This design was run with modified .lib files in place of the original ASAP7 PDK's. Gate delays, capacitances and power were changed (see the excerpt below), so these are not the results of the original ASAP7. The PDK's .lef, .gds and wire RC files are unchanged.

`src/rtl/bcd_scan_pkg.sv`:
```
// Shared types, constants and width helper for the BCD scan controller.
package bcd_scan_pkg;

  // Controller phases: wait, capture inputs, run the shared converter, drive the display.
  typedef enum logic [1:0] {
    IDLE,
    SNAP,
    CONV,
    SCAN
  } state_e;

  // Wide enough for the largest legal display (8 channels -> 16 digits); slice to fit.
  localparam logic [15:0] ANODE_OFF = 16'hFFFF;

  // Bits needed to hold values 0..n-1, never less than one.
  function automatic int unsigned log2ceil(input int unsigned n);
    int unsigned w;
    w = 1;
    while ((64'd1 << w) < 64'(n)) begin
      w = w + 1;
    end
    return w;
  endfunction

endpackage

```
`src/rtl/bcd_scan_controller_dwell_timer.sv`:
```
// Free-running dwell counter: counts 0..PRESCALE-1 while enabled, ticks on the last count.
module dwell_timer
  import bcd_scan_pkg::*;
#(
  parameter int unsigned PRESCALE = 50000
) (
  input  logic clk,
  input  logic rst,
  input  logic clr,
  input  logic en,
  output logic tick
);

  localparam int unsigned W = log2ceil(PRESCALE);
  localparam logic [W-1:0] Last = W'(PRESCALE - 1);

  logic [W-1:0] cnt_q, cnt_d;

  assign tick = en && !clr && (cnt_q == Last);

  // Next count: clear wins, then wrap at the last count.
  always_comb begin
    cnt_d = cnt_q;
    if (clr) begin
      cnt_d = '0;
    end else if (en) begin
      cnt_d = (cnt_q == Last) ? '0 : cnt_q + 1'b1;
    end
  end

  // Counter register with synchronous reset.
  always_ff @(posedge clk) begin
    if (rst) begin
      cnt_q <= '0;
    end else begin
      cnt_q <= cnt_d;
    end
  end

endmodule

```
`src/rtl/bcd_scan_controller.sv`:
```
// Shares one Binary2BCD converter across NUM_CH count sources and scans the buffered
// tens/ones digits onto a multiplexed common-anode seven-segment display.
module bcd_scan_controller
  import bcd_scan_pkg::*;
#(
  parameter int unsigned NUM_CH   = 2,
  parameter int unsigned PRESCALE = 50000
) (
  input  logic                  Clk,
  input  logic                  Rst,
  input  logic                  Enable,
  input  logic [4*NUM_CH-1:0]   Cnt_in,
  output logic [3:0]            Bcd_cnt,
  input  logic [3:0]            Bcd_tens,
  input  logic [3:0]            Bcd_ones,
  output logic [2*NUM_CH-1:0]   Digit_sel,
  output logic [3:0]            Digit_val,
  output logic                  Digit_blank,
  output logic                  Frame_done
);

  localparam int unsigned NumDig = 2 * NUM_CH;
  localparam int unsigned CW     = log2ceil(NUM_CH);
  localparam int unsigned DW     = log2ceil(NumDig);
  localparam logic [CW-1:0] ChLast  = CW'(NUM_CH - 1);
  localparam logic [DW-1:0] DigLast = DW'(NumDig - 1);
  localparam logic [NumDig-1:0] AnodeOff = ANODE_OFF[NumDig-1:0];

  state_e        state_q, state_d;
  logic [CW-1:0] ch_idx_q, ch_idx_d;
  logic [DW-1:0] dig_idx_q, dig_idx_d;
  logic [3:0]    snap_q     [NUM_CH];
  logic [3:0]    buf_ones_q [NUM_CH];
  logic [3:0]    buf_tens_q [NUM_CH];
  logic          snap_we, conv_we;
  logic          tick;
  logic [CW-1:0] dig_ch;
  logic          dig_odd;

  dwell_timer #(
    .PRESCALE(PRESCALE)
  ) u_dwell_timer (
    .clk (Clk),
    .rst (Rst),
    .clr (state_q != SCAN),
    .en  (state_q == SCAN),
    .tick(tick)
  );

  // Sequencing: snapshot, one converter pass per channel, then dwell on each digit.
  always_comb begin
    state_d    = state_q;
    ch_idx_d   = ch_idx_q;
    dig_idx_d  = dig_idx_q;
    snap_we    = 1'b0;
    conv_we    = 1'b0;
    Bcd_cnt    = 4'd0;
    Frame_done = 1'b0;
    unique case (state_q)
      IDLE: begin
        if (Enable) state_d = SNAP;
      end
      SNAP: begin
        snap_we  = 1'b1;
        ch_idx_d = '0;
        state_d  = CONV;
      end
      CONV: begin
        Bcd_cnt = snap_q[ch_idx_q];
        conv_we = 1'b1;
        if (ch_idx_q == ChLast) begin
          ch_idx_d  = '0;
          dig_idx_d = '0;
          state_d   = SCAN;
        end else begin
          ch_idx_d = ch_idx_q + 1'b1;
        end
      end
      SCAN: begin
        if (tick) begin
          if (dig_idx_q == DigLast) begin
            Frame_done = 1'b1;
            dig_idx_d  = '0;
            state_d    = SNAP;
          end else begin
            dig_idx_d = dig_idx_q + 1'b1;
          end
        end
      end
      default: state_d = IDLE;
    endcase
    // Dropping Enable abandons whatever frame is in flight.
    if (!Enable && state_q != IDLE) state_d = IDLE;
  end

  // FSM state and indices.
  always_ff @(posedge Clk) begin
    if (Rst) begin
      state_q   <= IDLE;
      ch_idx_q  <= '0;
      dig_idx_q <= '0;
    end else begin
      state_q   <= state_d;
      ch_idx_q  <= ch_idx_d;
      dig_idx_q <= dig_idx_d;
    end
  end

  // Snapshot of the count inputs and the converted digit buffers.
  always_ff @(posedge Clk) begin
    if (Rst) begin
      for (int k = 0; k < NUM_CH; k++) begin
        snap_q[k]     <= 4'd0;
        buf_ones_q[k] <= 4'd0;
        buf_tens_q[k] <= 4'd0;
      end
    end else begin
      if (snap_we) begin
        for (int k = 0; k < NUM_CH; k++) begin
          snap_q[k] <= Cnt_in[4*k +: 4];
        end
      end
      if (conv_we) begin
        buf_ones_q[ch_idx_q] <= Bcd_ones;
        buf_tens_q[ch_idx_q] <= Bcd_tens;
      end
    end
  end

  assign dig_ch  = CW'(dig_idx_q >> 1);
  assign dig_odd = dig_idx_q[0];

  // Display decode from registered state only, so the anodes never glitch.
  always_comb begin
    Digit_sel   = AnodeOff;
    Digit_val   = 4'd0;
    Digit_blank = 1'b0;
    if (state_q == SCAN) begin
      Digit_val   = dig_odd ? buf_tens_q[dig_ch] : buf_ones_q[dig_ch];
      Digit_blank = dig_odd && (buf_tens_q[dig_ch] == 4'd0);
      if (!Digit_blank) Digit_sel[dig_idx_q] = 1'b0;
    end
  end

endmodule

```
`config.mk`:
```
export PLATFORM = asap7
export DESIGN_NAME = bcd_scan_controller
export DESIGN_NICKNAME = d
export VERILOG_FILES = /design/src/rtl/bcd_scan_pkg.sv /design/src/rtl/bcd_scan_controller_dwell_timer.sv /design/src/rtl/bcd_scan_controller.sv
export SDC_FILE = /design/constraint.sdc
export NUM_CORES = 1
export LEC_CHECK = 0
export BUFFER_PORTS_ARGS = -buffer_cell BUFx2_ASAP7_75t_R
export CAP_MARGIN = 20
export CORE_MARGIN = 2
export CORE_UTILIZATION = 25
export CORNER = WC
export CTS_CLUSTER_DIAMETER = 20
export DETAILED_ROUTE_END_ITERATION = 16
export GPL_ROUTABILITY_DRIVEN = 0
export PLACE_DENSITY = 0.55
export SKIP_LAST_GASP = 1
export SLEW_MARGIN = 25
export SYNTH_ARGS = -nofsm -noshare
export SYNTH_HDL_FRONTEND = slang
export SYNTH_SLANG_ARGS = --single-unit
export TNS_END_PERCENT = 100
export WC_NLDM_LIB_FILES = /design/modified/asap7sc7p5t_AO_RVT_SS_nldm_211120.lib /design/modified/asap7sc7p5t_INVBUF_RVT_SS_nldm_220122.lib /design/modified/asap7sc7p5t_OA_RVT_SS_nldm_211120.lib /design/modified/asap7sc7p5t_SIMPLE_RVT_SS_nldm_211120.lib /design/modified/asap7sc7p5t_SEQ_RVT_SS_nldm_220123.lib
```
`constraint.sdc`:
```
# times in ps, capacitances in fF
create_clock -name Clk -period 490 [get_ports Clk]
set_clock_uncertainty 15 [all_clocks]
set_input_delay 49 -clock Clk [delete_from_list [all_inputs] [get_ports Clk]]
set_output_delay 49 -clock Clk [all_outputs]
set_load 2 [all_outputs]
```
`asap7_excerpts/config.mk`:
```
# From asap7/config.mk (excerpt)
# A value set with ?= is a default, which the design's own settings replace.
export DONT_USE_CELLS          = *x1p*_ASAP7* *xp*_ASAP7*
export DONT_USE_CELLS          += SDF* ICG*
export PLACE_DENSITY ?= 0.60
export MIN_ROUTING_LAYER       ?= M2
export MIN_CLK_ROUTING_LAYER   ?= M4
export MAX_ROUTING_LAYER       ?= M7
```
`asap7_excerpts/tech.lef`:
```
# From asap7/lef/asap7_tech_1x_201209.lef (excerpt)
LAYER M2
  TYPE ROUTING ;
  DIRECTION HORIZONTAL ;
  WIDTH 0.018 ;
  PITCH 0.045 0.036 ;
END M2
LAYER M3
  TYPE ROUTING ;
  DIRECTION VERTICAL ;
  PITCH 0.036 ;
  WIDTH 0.018 ;
END M3
LAYER M4
  TYPE ROUTING ;
  DIRECTION HORIZONTAL ;
  PITCH 0.048 ;
  WIDTH 0.024 ;
END M4
LAYER M5
  TYPE ROUTING ;
  DIRECTION VERTICAL ;
  PITCH 0.048 ;
  WIDTH 0.024 ;
END M5
LAYER M6
  TYPE ROUTING ;
  DIRECTION HORIZONTAL ;
  PITCH 0.064 ;
  WIDTH 0.032 ;
END M6
LAYER M7
  TYPE ROUTING ;
  DIRECTION VERTICAL ;
  PITCH 0.064 ;
  WIDTH 0.032 ;
  TYPE ROUTING ;
  DIRECTION VERTICAL ;
END M7
# From asap7/lef/asap7sc7p5t_28_R_1x_220121a.lef (excerpt)
SITE asap7sc7p5t
  CLASS CORE ;
  SIZE 0.054 BY 0.270 ;
END asap7sc7p5t
```
`asap7_excerpts/setRC.tcl`:
```
# From asap7/setRC.tcl (excerpt)
# kohm/um and fF/um, for estimates until the routed wires are extracted.
set_layer_rc -layer M2 -resistance 4.62311E-02 -capacitance 1.84542E-01
set_layer_rc -layer M3 -resistance 3.63251E-02 -capacitance 1.53955E-01
set_layer_rc -layer M4 -resistance 2.03083E-02 -capacitance 1.89434E-01
set_layer_rc -layer M5 -resistance 1.93005E-02 -capacitance 1.71593E-01
set_layer_rc -layer M6 -resistance 1.18619E-02 -capacitance 1.76146E-01
set_layer_rc -layer M7 -resistance 1.25311E-02 -capacitance 1.47030E-01
set_wire_rc -signal -resistance 3.23151E-02 -capacitance 1.73323E-01
set_wire_rc -clock -resistance 5.13971E-02 -capacitance 1.44549E-01
```
`asap7_excerpts/modified/cells.lib`:
```
/* Modified .lib (not the original ASAP7 values) */
/* An excerpt, not the whole library; the values are the modified ones that the flow read. Cells:
   for some kinds of gate, the type with the most instances after synthesis of run 1. It also covers
   part of the worst setup path after synthesis of run 1. Delay tables are given for some arcs of
   that path, cut to the rows and columns near its slews and loads. Further tables are examples,
   with their first few index points only. All files have the units and conditions of the first.
   Everything else is left out. */
/* /design/modified/asap7sc7p5t_AO_RVT_SS_nldm_211120.lib (modified) */
library (asap7sc7p5t_AO_RVT_SS_nldm_211120) {
  delay_model : table_lookup;
  capacitive_load_unit (1,ff);
  leakage_power_unit : "1pW";
  time_unit : "1ps";
  voltage_unit : "1V";
  input_threshold_pct_fall : 50;
  input_threshold_pct_rise : 50;
  nom_voltage : 0.63;
  output_threshold_pct_fall : 50;
  output_threshold_pct_rise : 50;
  slew_lower_threshold_pct_fall : 10;
  slew_lower_threshold_pct_rise : 10;
  slew_upper_threshold_pct_fall : 90;
  slew_upper_threshold_pct_rise : 90;
  lu_table_template (delay_template_7x7_x1) {
    variable_1 : input_net_transition;
    variable_2 : total_output_net_capacitance;
  }
  cell (AO22x1_ASAP7_75t_R) {
    area : 0.13122;
    leakage_power () {
      value : 1661.13;
    }
    pin (Y) {
      direction : output;
      function : "(A1 * A2) + (B1 * B2)";
      timing () {
        related_pin : "A1";
        timing_sense : positive_unate;
        timing_type : combinational;
        cell_rise (delay_template_7x7_x1) {
          index_1 ("5, 10");
          index_2 ("0.72, 1.44, 2.88");
          values ( \
            "24.2263, 28.7385, 36.6915", \
            "25.3044, 29.8163, 37.7671" \
          );
        }
      }
    }
    pin (A1) {
      direction : input;
      capacitance : 0.333518;
    }
    pin (A2) {
      direction : input;
      capacitance : 0.365452;
    }
    pin (B1) {
      direction : input;
      capacitance : 0.355018;
    }
    pin (B2) {
      direction : input;
      capacitance : 0.379566;
    }
  }
}
/* /design/modified/asap7sc7p5t_INVBUF_RVT_SS_nldm_220122.lib (modified) */
library (asap7sc7p5t_INVBUF_RVT_SS_nldm_211120) {
  lu_table_template (delay_template_7x7_x1) {
    variable_1 : input_net_transition;
    variable_2 : total_output_net_capacitance;
  }
  cell (BUFx2_ASAP7_75t_R) {
    area : 0.0729;
    leakage_power () {
      value : 1338.99;
    }
    pin (Y) {
      direction : output;
      function : "A";
    }
    pin (A) {
      direction : input;
      capacitance : 0.349485;
    }
  }
  cell (BUFx6f_ASAP7_75t_R) {
    area : 0.1458;
    pin (Y) {
      direction : output;
      function : "A";
      timing () {
        related_pin : "A";
        timing_sense : positive_unate;
        timing_type : combinational;
        cell_fall (delay_template_7x7_x1) {
          index_1 ("10, 20, 40");
          index_2 ("2.88, 5.76");
          values ( \
            "28.6174, 32.3667", \
            "32.5533, 36.3775", \
            "40.3283, 44.1787" \
          );
        }
      }
    }
    pin (A) {
      direction : input;
      capacitance : 0.772276;
    }
  }
  cell (INVx1_ASAP7_75t_R) {
    area : 0.04374;
    leakage_power () {
      value : 601.084;
    }
    pin (Y) {
      direction : output;
      function : "!A";
      timing () {
        related_pin : "A";
        timing_sense : negative_unate;
        timing_type : combinational;
        cell_rise (delay_template_7x7_x1) {
          index_1 ("5, 10");
          index_2 ("0.72, 1.44");
          values ( \
            "8.2469, 12.1373", \
            "9.71556, 13.6328" \
          );
        }
      }
    }
    pin (A) {
      direction : input;
      capacitance : 0.4688;
    }
  }
}
/* /design/modified/asap7sc7p5t_OA_RVT_SS_nldm_211120.lib (modified) */
library (asap7sc7p5t_OA_RVT_SS_nldm_211120) {
  lu_table_template (delay_template_7x7_x1) {
    variable_1 : input_net_transition;
    variable_2 : total_output_net_capacitance;
  }
  power_lut_template (power_template_7x7_x1) {
    variable_1 : input_transition_time;
    variable_2 : total_output_net_capacitance;
  }
  cell (OA211x2_ASAP7_75t_R) {
    area : 0.11664;
    leakage_power () {
      value : 1997.8;
    }
    pin (Y) {
      direction : output;
      function : "(A1 * B * C) + (A2 * B * C)";
      internal_power () {
        related_pin : "C";
        when : "(!A1 * A2 * B)";
        rise_power (power_template_7x7_x1) {
          index_1 ("5, 10");
          index_2 ("1.44, 2.88");
          values ( \
            "0.112479, 0.115427", \
            "0.11195, 0.114906" \
          );
        }
      }
    }
    pin (A1) {
      direction : input;
      capacitance : 0.420842;
    }
    pin (A2) {
      direction : input;
      capacitance : 0.447705;
    }
    pin (B) {
      direction : input;
      capacitance : 0.339396;
    }
    pin (C) {
      direction : input;
      capacitance : 0.348895;
    }
  }
  cell (OA21x2_ASAP7_75t_R) {
    area : 0.10206;
    pin (Y) {
      direction : output;
      function : "(A1 * B) + (A2 * B)";
      timing () {
        related_pin : "A2";
        timing_sense : positive_unate;
        timing_type : combinational;
        cell_fall (delay_template_7x7_x1) {
          index_1 ("10, 20, 40");
          index_2 ("1.44, 2.88");
          values ( \
            "37.8866, 43.2338", \
            "40.6497, 46.0019", \
            "46.9137, 52.239" \
          );
        }
      }
    }
    pin (A1) {
      direction : input;
      capacitance : 0.477095;
    }
    pin (A2) {
      direction : input;
      capacitance : 0.504919;
    }
    pin (B) {
      direction : input;
      capacitance : 0.494395;
    }
  }
}
/* /design/modified/asap7sc7p5t_SIMPLE_RVT_SS_nldm_211120.lib (modified) */
library (asap7sc7p5t_SIMPLE_RVT_SS_nldm_211120) {
  lu_table_template (delay_template_7x7_x1) {
    variable_1 : input_net_transition;
    variable_2 : total_output_net_capacitance;
  }
  power_lut_template (power_template_7x7_x1) {
    variable_1 : input_transition_time;
    variable_2 : total_output_net_capacitance;
  }
  cell (AND3x1_ASAP7_75t_R) {
    area : 0.08748;
    leakage_power () {
      value : 1402.25;
    }
    pin (Y) {
      direction : output;
      function : "(A * B * C)";
      timing () {
        related_pin : "A";
        timing_sense : positive_unate;
        timing_type : combinational;
        cell_rise (delay_template_7x7_x1) {
          index_1 ("5, 10");
          index_2 ("0.72, 1.44, 2.88");
          values ( \
            "32.363, 38.2503, 48.4639", \
            "33.5846, 39.4372, 49.68" \
          );
        }
      }
    }
    pin (A) {
      direction : input;
      capacitance : 0.416988;
    }
    pin (B) {
      direction : input;
      capacitance : 0.388461;
    }
    pin (C) {
      direction : input;
      capacitance : 0.387861;
    }
  }
  cell (NAND2x1_ASAP7_75t_R) {
    area : 0.08748;
    leakage_power () {
      value : 846.517;
    }
    pin (Y) {
      direction : output;
      function : "(!A) + (!B)";
      timing () {
        related_pin : "A";
        timing_sense : negative_unate;
        timing_type : combinational;
        cell_rise (delay_template_7x7_x1) {
          index_1 ("5, 10, 20");
          index_2 ("0.72, 1.44, 2.88");
          values ( \
            "13.1337, 17.2982, 25.4518", \
            "14.5763, 18.7766, 26.964", \
            "17.6803, 21.8551, 30.0428" \
          );
        }
      }
      internal_power () {
        related_pin : "B";
        rise_power (power_template_7x7_x1) {
          index_1 ("5, 10");
          index_2 ("0.72, 1.44, 2.88");
          values ( \
            "0.143996, 0.1485, 0.151776", \
            "0.138082, 0.143721, 0.147627" \
          );
        }
      }
    }
    pin (A) {
      direction : input;
      capacitance : 0.712172;
    }
    pin (B) {
      direction : input;
      capacitance : 0.711822;
    }
  }
  cell (NOR3x1_ASAP7_75t_R) {
    area : 0.16038;
    leakage_power () {
      value : 2018.3;
    }
    pin (Y) {
      direction : output;
      function : "(!A * !B * !C)";
      timing () {
        related_pin : "A";
        timing_sense : negative_unate;
        timing_type : combinational;
        cell_rise (delay_template_7x7_x1) {
          index_1 ("5, 10, 20");
          index_2 ("0.72, 1.44, 2.88");
          values ( \
            "11.8119, 15.9049, 23.8638", \
            "12.7177, 16.8551, 24.8571", \
            "14.9282, 18.9508, 27.0416" \
          );
        }
      }
    }
    pin (A) {
      direction : input;
      capacitance : 0.964587;
    }
    pin (B) {
      direction : input;
      capacitance : 0.935025;
    }
    pin (C) {
      direction : input;
      capacitance : 0.899831;
    }
  }
  cell (OR3x1_ASAP7_75t_R) {
    area : 0.08748;
    leakage_power () {
      value : 1369.98;
    }
    pin (Y) {
      direction : output;
      function : "(A) + (B) + (C)";
    }
    pin (A) {
      direction : input;
      capacitance : 0.543687;
    }
    pin (B) {
      direction : input;
      capacitance : 0.505794;
    }
    pin (C) {
      direction : input;
      capacitance : 0.50631;
    }
  }
  cell (OR4x1_ASAP7_75t_R) {
    area : 0.10206;
    pin (Y) {
      direction : output;
      function : "(A) + (B) + (C) + (D)";
      timing () {
        related_pin : "A";
        timing_sense : positive_unate;
        timing_type : combinational;
        cell_fall (delay_template_7x7_x1) {
          index_1 ("10, 20");
          index_2 ("1.44, 2.88, 5.76");
          values ( \
            "35.3287, 41.5895, 51.9466", \
            "36.3777, 42.6436, 53.0276" \
          );
        }
      }
    }
    pin (A) {
      direction : input;
      capacitance : 0.548448;
    }
    pin (B) {
      direction : input;
      capacitance : 0.504781;
    }
    pin (C) {
      direction : input;
      capacitance : 0.500794;
    }
    pin (D) {
      direction : input;
      capacitance : 0.519697;
    }
  }
  cell (OR5x1_ASAP7_75t_R) {
    area : 0.11664;
    pin (Y) {
      direction : output;
      function : "(A) + (B) + (C) + (D) + (E)";
      timing () {
        related_pin : "E";
        timing_sense : positive_unate;
        timing_type : combinational;
        cell_fall (delay_template_7x7_x1) {
          index_1 ("10, 20, 40");
          index_2 ("2.88, 5.76, 11.52");
          values ( \
            "55.8588, 67.0474, 86.2104", \
            "57.022, 68.226, 87.3958", \
            "58.9497, 70.14, 89.3203" \
          );
        }
      }
    }
    pin (A) {
      direction : input;
      capacitance : 0.478227;
    }
    pin (B) {
      direction : input;
      capacitance : 0.430392;
    }
    pin (C) {
      direction : input;
      capacitance : 0.428862;
    }
    pin (D) {
      direction : input;
      capacitance : 0.430129;
    }
    pin (E) {
      direction : input;
      capacitance : 0.466953;
    }
  }
  cell (XNOR2x2_ASAP7_75t_R) {
    area : 0.16038;
    leakage_power () {
      value : 3903.15;
    }
    pin (Y) {
      direction : output;
      function : "(A * B) + (!A * !B)";
      timing () {
        related_pin : "A";
        timing_sense : positive_unate;
        timing_type : combinational;
        when : "B";
        cell_rise (delay_template_7x7_x1) {
          index_1 ("5, 10, 20");
          index_2 ("1.44, 2.88");
          values ( \
            "32.8704, 38.9367", \
            "34.2346, 40.303", \
            "36.9232, 42.9805" \
          );
        }
      }
    }
    pin (A) {
      direction : input;
      capacitance : 0.667621;
    }
    pin (B) {
      direction : input;
      capacitance : 0.635505;
    }
  }
}
/* /design/modified/asap7sc7p5t_SEQ_RVT_SS_nldm_220123.lib (modified) */
library (asap7sc7p5t_SEQ_RVT_SS_nldm_220123) {
  lu_table_template (delay_template_7x7) {
    variable_1 : input_net_transition;
    variable_2 : total_output_net_capacitance;
  }
  power_lut_template (passive_power_template_7x1) {
    variable_1 : input_transition_time;
  }
  cell (DFFHQNx1_ASAP7_75t_R) {
    area : 0.2916;
    leakage_power () {
      value : 2518.59;
    }
    pin (QN) {
      direction : output;
      function : "IQN";
      timing () {
        related_pin : "CLK";
        timing_sense : non_unate;
        timing_type : rising_edge;
        cell_fall (delay_template_7x7) {
          index_1 ("5, 10");
          index_2 ("0.72, 1.44, 2.88");
          values ( \
            "50.3286, 56.3936, 65.9405", \
            "51.652, 57.7139, 67.2703" \
          );
        }
      }
    }
    pin (CLK) {
      direction : input;
      capacitance : 0.379642;
      internal_power () {
        when : "(!D * !QN)";
        fall_power (passive_power_template_7x1) {
          index_1 ("5, 10, 20");
          values ( \
            "0.415198, 0.413263, 0.409494" \
          );
        }
      }
    }
    pin (D) {
      direction : input;
      capacitance : 0.446017;
    }
    ff (IQN,IQNN) {
      clocked_on : "CLK";
      next_state : "!D";
    }
  }
}
```
Results with the modified .lib:
# After elaboration in Yosys (flattened, before gate mapping)

Memories as Yosys holds them, arrays and structs flattened. A register that Yosys moved wholly into a read port is not among the register bits.
Cells that the tools add are included.

Memories: 3
Memory bits (writable): 24
Output and inout port bits: 14
ROM bits: 0
Logic and storage cells: 90
Register bits after elaboration: 21
Bits in latches: 0
Input bits: 19

Reductions and logical operators: 18
Order comparisons: 2
$mul: 0
Shifts and indexed selects: 0
Add/subtract/negate cells: 3
Equality and inequality tests: 10
Bitwise operators: 3
Mux-type cells: 47
Divide/modulo/power cells: 0

Memory list:

| memory     | depth | width | read ports | clocked after memory_dff | write ports | line                      | text |
|---|---|---|---|---|---|---|---|
| buf_ones_q | 2     | 4     | 1          | 1                        | 2           | bcd_scan_controller.sv:33 | `logic [3:0] buf_ones_q [NUM_CH];` |
| buf_tens_q | 2     | 4     | 1          | 1                        | 2           | bcd_scan_controller.sv:34 | `logic [3:0] buf_tens_q [NUM_CH];` |
| snap_q     | 2     | 4     | 1          | 1                        | 2           | bcd_scan_controller.sv:32 | `logic [3:0] snap_q [NUM_CH];` |

Operators with widths:

| cell                                                               | number |
|---|---|
| 2-to-1 mux 4 bit                                                   | 9 |
| 2-to-1 mux 1 bit                                                   | 26 |
| adder 16 x 1 -> 16 bit (second input constant)                     | 1 |
| == test 16 bit (second input constant)                             | 1 |
| 2-to-1 mux 16 bit                                                  | 1 |
| 2-to-1 mux 2 bit                                                   | 7 |
| != test 2 bit (second input constant)                              | 5 |
| case mux 2 bit (4 select lines)                                    | 1 |
| OR reduction 4 bit                                                 | 2 |
| == test 2 bit (second input constant)                              | 3 |
| nonzero test 2 bit                                                 | 3 |
| logical AND 1 bit                                                  | 5 |
| logical NOT 4 bit                                                  | 1 |
| inverter 4 bit                                                     | 1 |
| case mux 2 bit (2 select lines)                                    | 1 |
| AND reduction 4 bit                                                | 1 |
| OR reduction 2 bit                                                 | 2 |
| < comparator 2 x 3 -> 1 bit (second input constant)                | 1 |
| AND reduction 3 bit                                                | 1 |
| adder 2 x 1 -> 2 bit (second input constant)                       | 1 |
| demux 1 bit (select 2 bit)                                         | 1 |
| == test 2 x 1 -> 1 bit (second input constant)                     | 1 |
| greater-or-equal comparator 2 x 1 -> 1 bit (second input constant) | 1 |
| logical NOT 1 bit                                                  | 2 |
| other kinds (4)                                                    | 5 |

# Logic depth before layout (Yosys ltp)

Gate-level depths: netlist of run 1.

Depth after elaboration: 8
Mapped depth: 8
Depth with buffers taken out: 4

# Cells and area by module

From an unflattened synthesis of run 1, not the netlist that was laid out.

Cells, all modules: 304
Area total of the unflattened synthesis: 38.564 µm²

By module, submodules not included:

| module              | sequential area each (µm²) | times used | area an instance (µm²) | cells an instance |
|---|---|---|---|---|
| bcd_scan_controller | 9.040                      | 1          | 24.524                 | 192 |
| dwell_timer         | 4.666                      | 1          | 14.041                 | 112 |

# Worst setup path after synthesis of run 1

OpenSTA, ideal clock, no wires.

Path type: reg2reg
From: register u_dwell_timer.cnt_q[0]
To: register u_dwell_timer.cnt_q[11]
Data arrival time: 320.8 ps
Cell stages (with the launch flop): 7
Setup time: 6.0 ps
Clock period less this slack: 341.7 ps
Path buffers: 2
Setup slack: 148.3 ps
Data required time: 469.0 ps
Cells stage by stage: DFFHQNx1 > BUFx6f > OR4x1 > OR5x1 > OA21x2 > OA211x2 > BUFx6f

Word-level cells in the longest chain between the ends: 2
Elaborated cells between the ends (all ways): 3
Those cells by class: add/sub (1); eq/ne (1); mux (1)

RTL lines:

| what                                                            | line                                  | text |
|---|---|---|
| from (decl)                                                     | bcd_scan_controller_dwell_timer.sv:17 | `logic [W-1:0] cnt_q, cnt_d;` |
| from (signal assigned)                                          | bcd_scan_controller_dwell_timer.sv:36 | `cnt_q <= cnt_d;` |
| adder 16 x 1 -> 16 bit / == test 16 bit (equally long branches) | bcd_scan_controller_dwell_timer.sv:27 | `cnt_d = (cnt_q == Last) ? '0 : cnt_q + 1'b1;` |
| 2-to-1 mux 16 bit (*)                                           | bcd_scan_controller_dwell_timer.sv:27 |  |

Every way passes the cells marked *; elsewhere a longest branch is shown, timed or not.
A chain may end at the register's enable or synchronous reset.

# The excerpt's cells in the synthesized netlist of run 1

Instances and area:

| cell type                     | number | area of all instances (µm²) |
|---|---|---|
| DFFHQNx1                      | 47     | 13.705 |
| BUFx2                         | 40     | 2.916 |
| NAND2x1                       | 37     | 3.237 |
| OA211x2                       | 32     | 3.732 |
| INVx1                         | 30     | 1.312 |
| AND3x1                        | 16     | 1.400 |
| OR3x1                         | 10     | 0.875 |
| OA21x2                        | 9      | 0.919 |
| AO22x1                        | 8      | 1.050 |
| OR4x1                         | 6      | 0.612 |
| NOR3x1                        | 3      | 0.481 |
| BUFx6f                        | 3      | 0.437 |
| XNOR2x2                       | 2      | 0.321 |
| OR5x1                         | 2      | 0.233 |
| types not in the excerpt (13) | 45     | 4.753 |
| all cells                     | 290    | 35.983 |

# Worst setup path after synthesis of run 1, arc by arc

OpenSTA, ideal clock, no wires.

Path type: reg2reg
Clock arrival at the launching flip-flop: 0.0 ps

Arcs:

| cell type | pins    | edges      | slew at the input (ps) | output load (fF) | arc delay (ps) |
|---|---|---|---|---|---|
| DFFHQNx1  | CLK->QN | rise->fall | 0.0                    | 0.77             | 49.4 |
| BUFx6f    | A->Y    | fall->fall | 22.8                   | 3.55             | 34.5 |
| OR4x1     | A->Y    | fall->fall | 15.2                   | 1.60             | 36.6 |
| OR5x1     | E->Y    | fall->fall | 19.6                   | 3.66             | 60.0 |
| OA21x2    | A2->Y   | fall->fall | 34.9                   | 2.84             | 50.5 |
| OA211x2   | C->Y    | fall->fall | 25.2                   | 0.77             | 59.9 |
| BUFx6f    | A->Y    | fall->fall | 21.3                   | 0.44             | 29.8 |

Data arrival time: 320.8 ps
Data required time: 469.0 ps
Setup slack: 148.3 ps

Results with the modified .lib:
==> metrics, run 1 <==
status=complete, no violations; WL per Instance=1.70 microns; Setup crit start kind=register; synth unique cells=27; Compound-Gate Fraction of Synth Area=20.4%; Die Span Y=16.0 microns; ys async rst share=0%; Setup crit end kind=output port; root buffer cell=BUFx4; final instance area=39.9 sq um; Peak VDD IR=1.67 mV; Crit Reg-Reg Endpoint=u_dwell_timer.cnt_q[9]; syn_nets=309; area of the multi-input gates=16.4 sq um; CP Cell Sequence=AND5x1, AO21x1, AND3x1, BUFx2; # fillers=616; WHS=5.48 ps; Hold Crit Depth=3; Setup TNS=0 ps; RSZ-0062 raised after global routing=false; most common cell in the netlist=DFFHQNx1; P_leak=0.436 uW; number of H-tree levels=2; R2R depth=4; sequential area share after synthesis=38.1%; FP Rows=43; cell area after synthesis=36.0 sq um; Crit path max-delay family=flip-flops; ratio of cells with drive above 1 in the final layout=41.7%; crit path time final=446 ps; vias per std cell=6.01; number of remaining DRC errors=0; Hold EP=state_q[0]; final wirelength=660 microns; buffers added on ports=32; first-pass GRT wire length=1070 microns; Yosys top cell area share=38.1%; die area=256 sq um; synth top area cells=DFFHQNx1 38%, OA211x2 10%, NAND2x1 9.0%; die width=16.0 microns; number of cells on the critical path=4; Total Routing Usage GR=3.20%; Avg Cell Area, Syn=0.124 sq um; post-synthesis simple-gate area fraction=23.9%; crit path max fanout=18; WS Path Type=register to output port; detailed placer's ending HPWL=477 microns; Placed Area=36.4 sq um; max-slew violations=0; insertion delay to the later sink of the worst-skew pair=91 ps; Iteration-0 DRC Markers=72; xor/xnor share of the synthesized area=1.34%; clock sinks=47; # IOs=33; Worst-Margin Slew=133 ps; FF-to-FF Start=state_q[1]; Worst path max stage delay=116 ps; post-route antenna net violation count=0; area grow syn2layout=10.9%; Tcrit/Tclk final=91.1%; diode count=0; leading area contributor after synthesis=DFFHQNx1; Synth Flop Type=DFFHQNx1; power per cell area=4450 mW/mm^2; largest family of logic cells by synthesized area=simple AND/OR/NAND/NOR gates; largest net degree at the start of global routing=24; f_max=2.24 GHz; nets@finish=320; TritonCTS Buffers=5; worst path bufs/invs=1; max-cap violation count=0; GRT overflow=0; startpoint of the worst hold path=Enable; synth cell count leaders=47 x DFFHQNx1, 40 x BUFx2, 37 x NAND2x1, 32 x OA211x2, 30 x INVx1; Hold Vio Cnt, Final=0; first-pass iteration count of the detailed router=3; Bufs on Longest Clock Path=2; Reg clk slew, reported paths=42 ps; Rel. slew slack=58.3%; CTS tree=built; reg2reg setup slack=149 ps; Reg area=13.7 sq um; cells after synthesis=290; crit path DAT=382 ps; Crit-path slowest cell=DFFHQNx1; adder-cell share of the synthesized area=0%; required time worst endpoint=426 ps; register bit total from synthesis=47; Initial Util=26.0%; synth warn=1; number of global-route vias before repair=2,128; # setup viols final=0; CORE AREA=139 sq um; worst hold path class=input pin to register; via count=2,330
==> kinds of logic (layout without fill, tap and decap cells) <==
group,after synthesis,in the layout
simple gates,92,92
buf+inv,86,98
flops,47,47
xor+xnor,3,3
compound gates,62,62
==> metal layers <==
metal | vias to the layer above | wire, microns | share of wire [%] | track usage [%]
M1 | 972 | - | - | -
M5 | 0 | 25 | 3.8 | 1.39
M6 | 0 | 0 | 0 | 0
M4 | 20 | 35 | 5.3 | 0.950
M3 | 89 | 289 | 44 | 5.59
M2 | 1249 | 309 | 47 | 7.75
M7 | - | 0 | 0 | 0
==> power by group <==
part | internal, uW | switching, uW
sequential | 84.0 | 1.40
combinational | 7.45 | 4.53
clock | 54.9 | 24.9
==> stage by stage <==
stage          power (uW)  setup slack [ps]  instances  utilization [%]
6_report              178              43.6        388             28.8
5_1_grt               183              20.2        388             28.8
4_1_cts               179              35.1        387             28.7
3_5_place_dp         98.5               142        353             26.3
3_3_place_gp         98.4               144        353             26.3
2_1_floorplan        96.8               148        290                -
==> worst max-delay path by stage <==
stage                     slack (ps)                      end                   start
final                             44              Digit_blank                register
after global routing              20              Digit_blank                register
after CTS                         35              Digit_blank                register
after detailed placement         142              Digit_blank                register
after global placement           144              Digit_blank                register
after floorplan                  148  u_dwell_timer.cnt_q[11]  u_dwell_timer.cnt_q[0]
==> what timing repair did <==
action / in CTS / in global routing
hold buffers: 26 / 1
setup buffers: 0 / 0
endpoints found under the hold margin: 28 / 1
gates resized for setup: 0 / 0
==> layout make-up <==
cell class | count | area share (%)
Clock buffer | 8 | 3.76
Inverter | 30 | 3.29
Multi-Input combinational cell | 157 | 41.2
Sequential cell | 47 | 34.4
Tap cell | 86 | 6.29
Timing Repair Buffer | 60 | 11.1
==> worst register-to-register path: stages, from the launching register on <==
cell and delay [ps]:
DFFHQNx1 90, NOR2x1 59, AND2x2 65, OA21x2 52
OA211x2 44
==> state kept, by name, summed over array words and instances (netlist names), named ones only <==
name,count
state_q,2
buf_tens_q,8
dig_idx_q,2
ch_idx_q,1
u_dwell_timer.cnt_q,16
snap_q,8
buf_ones_q,8
==> cell usage in the layout (no fill, tap or decap), drive strengths merged <==
cell / netlist / layout
DFFHQN: 47 / 47
OAI21: 7 / 7
INV: 30 / 30
XOR2: 1 / 1
OA21: 9 / 9
NAND2: 37 / 37
OA211: 32 / 32
BUF: 56 / 68
OR2: 4 / 4
AND4: 2 / 2
NOR3: 3 / 3
XNOR2: 2 / 2
AND3: 16 / 16
AO21: 3 / 3
OA31: 2 / 2
AO22: 8 / 8
OR3: 10 / 10
AND5: 1 / 1
AOI21: 1 / 1
OR4: 6 / 6
OR5: 5 / 5
NOR2: 3 / 3
AND2: 5 / 5
Power figures use the tool's default switching activity.
==> run 2, diff against run 1 <==
--- a/config.mk
+++ b/config.mk
@@ -5,8 +5,8 @@
 export SDC_FILE = /design/constraint.sdc
 export NUM_CORES = 1
 export LEC_CHECK = 0
-export BUFFER_PORTS_ARGS = -buffer_cell BUFx2_ASAP7_75t_R
-export CAP_MARGIN = 20
+export BUFFER_PORTS_ARGS = -buffer_cell BUFx4_ASAP7_75t_R
+export CAP_MARGIN = 10
 export CORE_MARGIN = 2
 export CORE_UTILIZATION = 25
 export CORNER = WC
@@ -14,6 +14,7 @@
 export DETAILED_ROUTE_END_ITERATION = 16
 export GPL_ROUTABILITY_DRIVEN = 0
 export PLACE_DENSITY = 0.55
+export RECOVER_POWER = 25
 export SKIP_LAST_GASP = 1
 export SLEW_MARGIN = 25
 export SYNTH_ARGS = -nofsm -noshare
Results with the modified .lib:
==> metrics, run 2 (synthesis results as in run 1) <==
Rel. slew slack=57.9% (-0.38 points); P_leak=0.450 uW (+3.3%); CTS tree=built; Pint=146 uW (about the same); Reg clk slew, reported paths=44 ps (+2 ps); Tcrit/Tclk final=93.0% (+1.9 points); first-pass GRT wire length=1070 microns (about the same); post-CTS sizing=0 (unchanged); worst hold path class=input pin to register; post-route antenna net violation count=0 (unchanged); power share of the sequential group=47.9% (-0.2 points); WS Path Type=register to output port; TritonCTS Buffers=5 (unchanged); Setup crit end kind=output port; Setup crit start kind=register; GRT overflow=0 (unchanged); Bufs on Longest Clock Path=2 (unchanged); number of flip-flops in the largest register=16 (unchanged); crit path DAT=392 ps (+9 ps); first-pass iteration count of the detailed router=4 (+1); FP Rows=43 (unchanged); max-slew violations=0 (unchanged); final wirelength=657 microns (-0.45%); status=complete, no violations; die width=16.0 microns (unchanged); Biggest register=u_dwell_timer.cnt_q; die area=256 sq um (unchanged); worst path bufs/invs=1 (unchanged); Logic pwr share=6.7% (-0.2 points); Die Span Y=16.0 microns (unchanged); CP Cell Sequence=AND5x1, AO21x1, AND3x1, BUFx4; nets@finish=304 (-5.0%); largest net degree at the start of global routing=24 (unchanged); required time worst endpoint=426 ps (about the same); WL per Instance=1.77 microns (+3.8%); CORE AREA=139 sq um (unchanged); Crit-path slowest cell=DFFHQNx1; # IOs=33 (unchanged); diode count=0 (unchanged); clock sinks=47 (unchanged); Peak VDD IR=1.77 mV (+6.1%); detailed placer's ending HPWL=468 microns (-1.9%); vias per std cell=6.19 (+3.1%); Total Routing Usage GR=3.15% (-0.048 points); area grow syn2layout=10.2%; Iteration-0 DRC Markers=74 (+2.8%); crit path time final=456 ps (+9.19 ps); number of remaining DRC errors=0 (unchanged); power per cell area=4490 mW/mm^2 (+0.99%); # setup viols final=0 (unchanged); WL M4=44 microns (+26%); most frequent cells in the layout=47 x DFFHQNx1, 37 x NAND2x1, 37 x BUFx4; number of global-route vias before repair=2,087 (-1.9%); ratio of cells with drive above 1 in the final layout=38.5% (-3.3 points); final instance area=39.7 sq um (-0.58%); Worst-Margin Slew=135 ps (+1.21 ps); Crit path max-delay family=flip-flops; routed length on M2=304 microns (-1.6%); clock share of power=45.3% (+0.4 points); net switching power=31.6 uW (+2.6%); number of H-tree levels=2 (unchanged); crit path max fanout=18 (unchanged); RSZ-0062 raised after global routing=false; insertion delay to the later sink of the worst-skew pair=91 ps (about the same); Worst path max stage delay=117 ps (about the same); Setup TNS=0 ps (unchanged); f_max=2.20 GHz (-2.0%); max-cap violation count=0 (unchanged); # fillers=612 (-0.65%); Hold Vio Cnt, Final=0 (unchanged); most common cell after layout, fill and taps aside=DFFHQNx1; root buffer cell=BUFx4; Initial Util=26.0% (unchanged); WL M3=285 microns (-1.4%); Placed Area=37.4 sq um (+2.6%); via count=2,304 (-1.1%); buffers added on ports=32 (unchanged); switch share=17.7% (+0.39 points)
-- run 2: cell count changes in the layout (fill, tap and decap cells not counted) --
cell and change:
BUFx4 +32, BUFx2 -48
-- run 2: metrics by stage --
| stage | setup WS [ps] | hold slack (ps) | util, % | cells | total power, uW |
|---|---|---|---|---|---|
| after detailed placement | 136 | 44.7 | 27.0 | 353 | 99.8 |
| after global placement | 138 | 43.3 | 27.0 | 353 | 99.7 |
| after global routing | 18.5 | 6.00 | 28.6 | 372 | 183 |
| final | 34.5 | 10.7 | 28.6 | 372 | 178 |
| after floorplan | 148 | 30.8 | - | 290 | 96.8 |
| after CTS | 32.2 | 9.41 | 28.6 | 372 | 180 |
-- run 2: final timing paths --
path,startpoint,to,slack (ps),depth (start not counted)
setup / recovery,register,Digit_blank,34,4
hold / removal,Bcd_tens[3],buf_tens_q[0][3],11,2
hold reg to reg,u_dwell_timer.cnt_q[13],u_dwell_timer.cnt_q[13],44,1
setup reg to reg,state_q[1],u_dwell_timer.cnt_q[11],148,4
-- run 2: timing repair --
item	4_1_cts	5_1_grt
endpoints found under the hold margin	12	0
setup buffers	0	0
hold buffers	11	0
-- run 2: power by group through the flow --
stage                     logic (uW)  registers [uW]  clock network [uW]
after floorplan                 8.40            88.4                   0
after global placement          10.6            89.1                   0
after detailed placement        10.7            89.1                   0
after CTS                       12.0            85.5                82.1
after global routing            12.7            85.6                84.6
final                           12.0            85.5                80.8
-- run 2: metal layers --
metal,global-route usage (%),share of wire [%],up-vias
M7,0,0,-
M6,0,0,0
M5,1.03,3.5,0
M4,1.43,6.7,22
M3,5.48,43,90
M2,7.50,46,1252
M1,-,-,940
-- run 2: cell type report --
class,count,area [sq um],share of cell area [%]
Clock buffer,8,1.50,3.79
Sequential cell,47,13.7,34.6
Inverter,30,1.31,3.31
Timing Repair Buffer,44,4.21,10.6
Multi-Input combinational cell,157,16.4,41.4
Tap cell,86,2.51,6.32
==> run 3, diff against run 2 <==
--- a/config.mk
+++ b/config.mk
@@ -5,6 +5,7 @@
 export SDC_FILE = /design/constraint.sdc
 export NUM_CORES = 1
 export LEC_CHECK = 0
+export ABC_AREA = 0
 export BUFFER_PORTS_ARGS = -buffer_cell BUFx4_ASAP7_75t_R
 export CAP_MARGIN = 10
 export CORE_MARGIN = 2
@@ -13,7 +14,7 @@
 export CTS_CLUSTER_DIAMETER = 20
 export DETAILED_ROUTE_END_ITERATION = 16
 export GPL_ROUTABILITY_DRIVEN = 0
-export PLACE_DENSITY = 0.55
+export PLACE_DENSITY_LB_ADDON = 0.15
 export RECOVER_POWER = 25
 export SKIP_LAST_GASP = 1
 export SLEW_MARGIN = 25
Results with the modified .lib:
==> metrics, run 3 (synthesis results as in run 1) <==
Biggest register=u_dwell_timer.cnt_q; Bufs on Longest Clock Path=2 (unchanged); P_leak=0.445 uW (-1.1%); max-cap violation count=0 (unchanged); first-pass GRT wire length=1100 microns (+3.1%); Crit-path slowest cell=DFFHQNx1; number of remaining DRC errors=0 (unchanged); Setup crit end kind=output port; most common cell after layout, fill and taps aside=DFFHQNx1; Crit path max-delay family=flip-flops; die width=16.0 microns (unchanged); buffers added on ports=32 (unchanged); crit path DAT=392 ps (about the same); Setup Buffers After CTS=0 (unchanged); # IOs=33 (unchanged); WHS=8.26 ps (-2.46 ps); number of global-route vias before repair=2,048 (-1.9%); max-slew violations=0 (unchanged); worst hold path class=input pin to register; number of flip-flops in the largest register=16 (unchanged); routed length on M2=318 microns (+4.6%); required time worst endpoint=426 ps (about the same); detailed placer's ending HPWL=489 microns (+4.5%); Setup crit start kind=register; root buffer cell=BUFx4; insertion delay to the later sink of the worst-skew pair=94 ps (+3 ps); crit path time final=456 ps (+0.385 ps); non-filler instance count after layout=373 (+0.27%); Cells after DPL=353 (unchanged); clock sinks=47 (unchanged); Setup TNS=0 ps (unchanged); largest net degree at the start of global routing=24 (unchanged); CORE AREA=139 sq um (unchanged); Worst-Margin Slew=134 ps (-1.02 ps); Reg area=13.7 sq um (unchanged); status=complete, no violations; worst path bufs/invs=1 (unchanged); final wirelength=690 microns (+5.0%); WS Path Type=register to output port; WL M3=299 microns (+4.9%); CTS tree=built; nets@finish=305 (+0.33%); number of H-tree levels=2 (unchanged); die area=256 sq um (unchanged); Worst path max stage delay=116 ps (about the same); # fillers=635 (+3.8%); Placed Area=37.4 sq um (unchanged); area of the multi-input gates=16.4 sq um (unchanged); Hold Vio Cnt, Final=0 (unchanged); diode count=0 (unchanged); CP Cell Sequence=AND5x1, AO21x1, AND3x1, BUFx4; # setup viols final=0 (unchanged); Initial Util=26.0% (unchanged); FP Rows=43 (unchanged); Iteration-0 DRC Markers=64 (-14%); Rel. slew slack=58.2% (+0.32 points); TritonCTS Buffers=5 (unchanged); post-CTS sizing=0 (unchanged); power per cell area=4130 mW/mm^2 (-8.1%); Tcrit/Tclk final=93.0% (about the same); RSZ-0062 raised after global routing=false; GRT overflow=0 (unchanged); Die Span Y=16.0 microns (unchanged); final instance area=39.4 sq um (-0.66%); crit path max fanout=18 (unchanged); ratio of cells with drive above 1 in the final layout=38.7% (+0.21 points); most frequent cells in the layout=47 x DFFHQNx1, 37 x NAND2x1, 37 x BUFx4; Peak VDD IR=1.40 mV (-21%); via count=2,292 (-0.52%); post-route antenna net violation count=0 (unchanged); WL per Instance=1.85 microns (+4.7%); WL M4=53 microns (+20%); area grow syn2layout=9.48%; vias per std cell=6.14 (-0.79%); Total Routing Usage GR=3.37% (+0.21 points); f_max=2.19 GHz (about the same); Design Power=163 uW (-8.7%); number of hold buffers added after CTS=11 (unchanged); first-pass iteration count of the detailed router=3 (-1); Reg clk slew, reported paths=42 ps (-2 ps)
[run 3: changes by cell type in the layout (fill, tap and decap cells not counted)]
| cell | delta |
|---|---|
| BUFx6f | +1 |
| BUFx5 | -1 |
| INVx3 | +1 |
| BUFx24 | -1 |
| BUFx2 | +1 |
[run 3: path summary, 6_finish.rpt]
check	cells past startpoint	slack, ps	start	to
max	4	34	register	Digit_blank
min	2	8	Bcd_tens[1]	buf_tens_q[1][1]
max reg2reg	4	145	state_q[1]	u_dwell_timer.cnt_q[9]
min reg2reg	1	44	u_dwell_timer.cnt_q[13]	u_dwell_timer.cnt_q[13]
[run 3: worst reg2reg max path: stages, from the launching register on]
cell and delay (ps):
DFFHQNx1 91, NOR2x1 61, AND2x2 67, OA21x2 53, OA211x2 44
[run 3: metrics by stage]
stage | setup slack, ps | util (%)
floorplan | 148 | -
global placement | 137 | 27.0
detailed placement | 135 | 27.0
CTS | 26.5 | 28.4
global route | 8.14 | 28.4
finish | 34.1 | 28.4
[run 3: cell type report]
class	count	share of cell area [%]
clock buffers	7	2.78
multi-input cells	157	41.7
inverters	30	3.33
flip-flops and latches	47	34.8
repair buffers	45	10.9
clock inverters	1	0.185
well taps	86	6.37
[run 3: power by group]
part / total (uW) / leakage, uW / internal (uW) / switching, uW
sequential: 85.5 / 0.0957 / 84.0 / 1.42
clock: 65.3 / 0.0158 / 38.8 / 26.5
combinational: 12.0 / 0.334 / 7.45 / 4.27
total: 163 / 0.445 / 130 / 32.2
[run 3: layer usage]
metal	share of wire [%]	vias up	global-route usage [%]
M1	-	942	-
M7	0	-	0
M6	0	0	0
M2	46	1252	7.90
M3	43	78	5.69
M5	2.6	0	0.965
M4	7.7	20	2.01
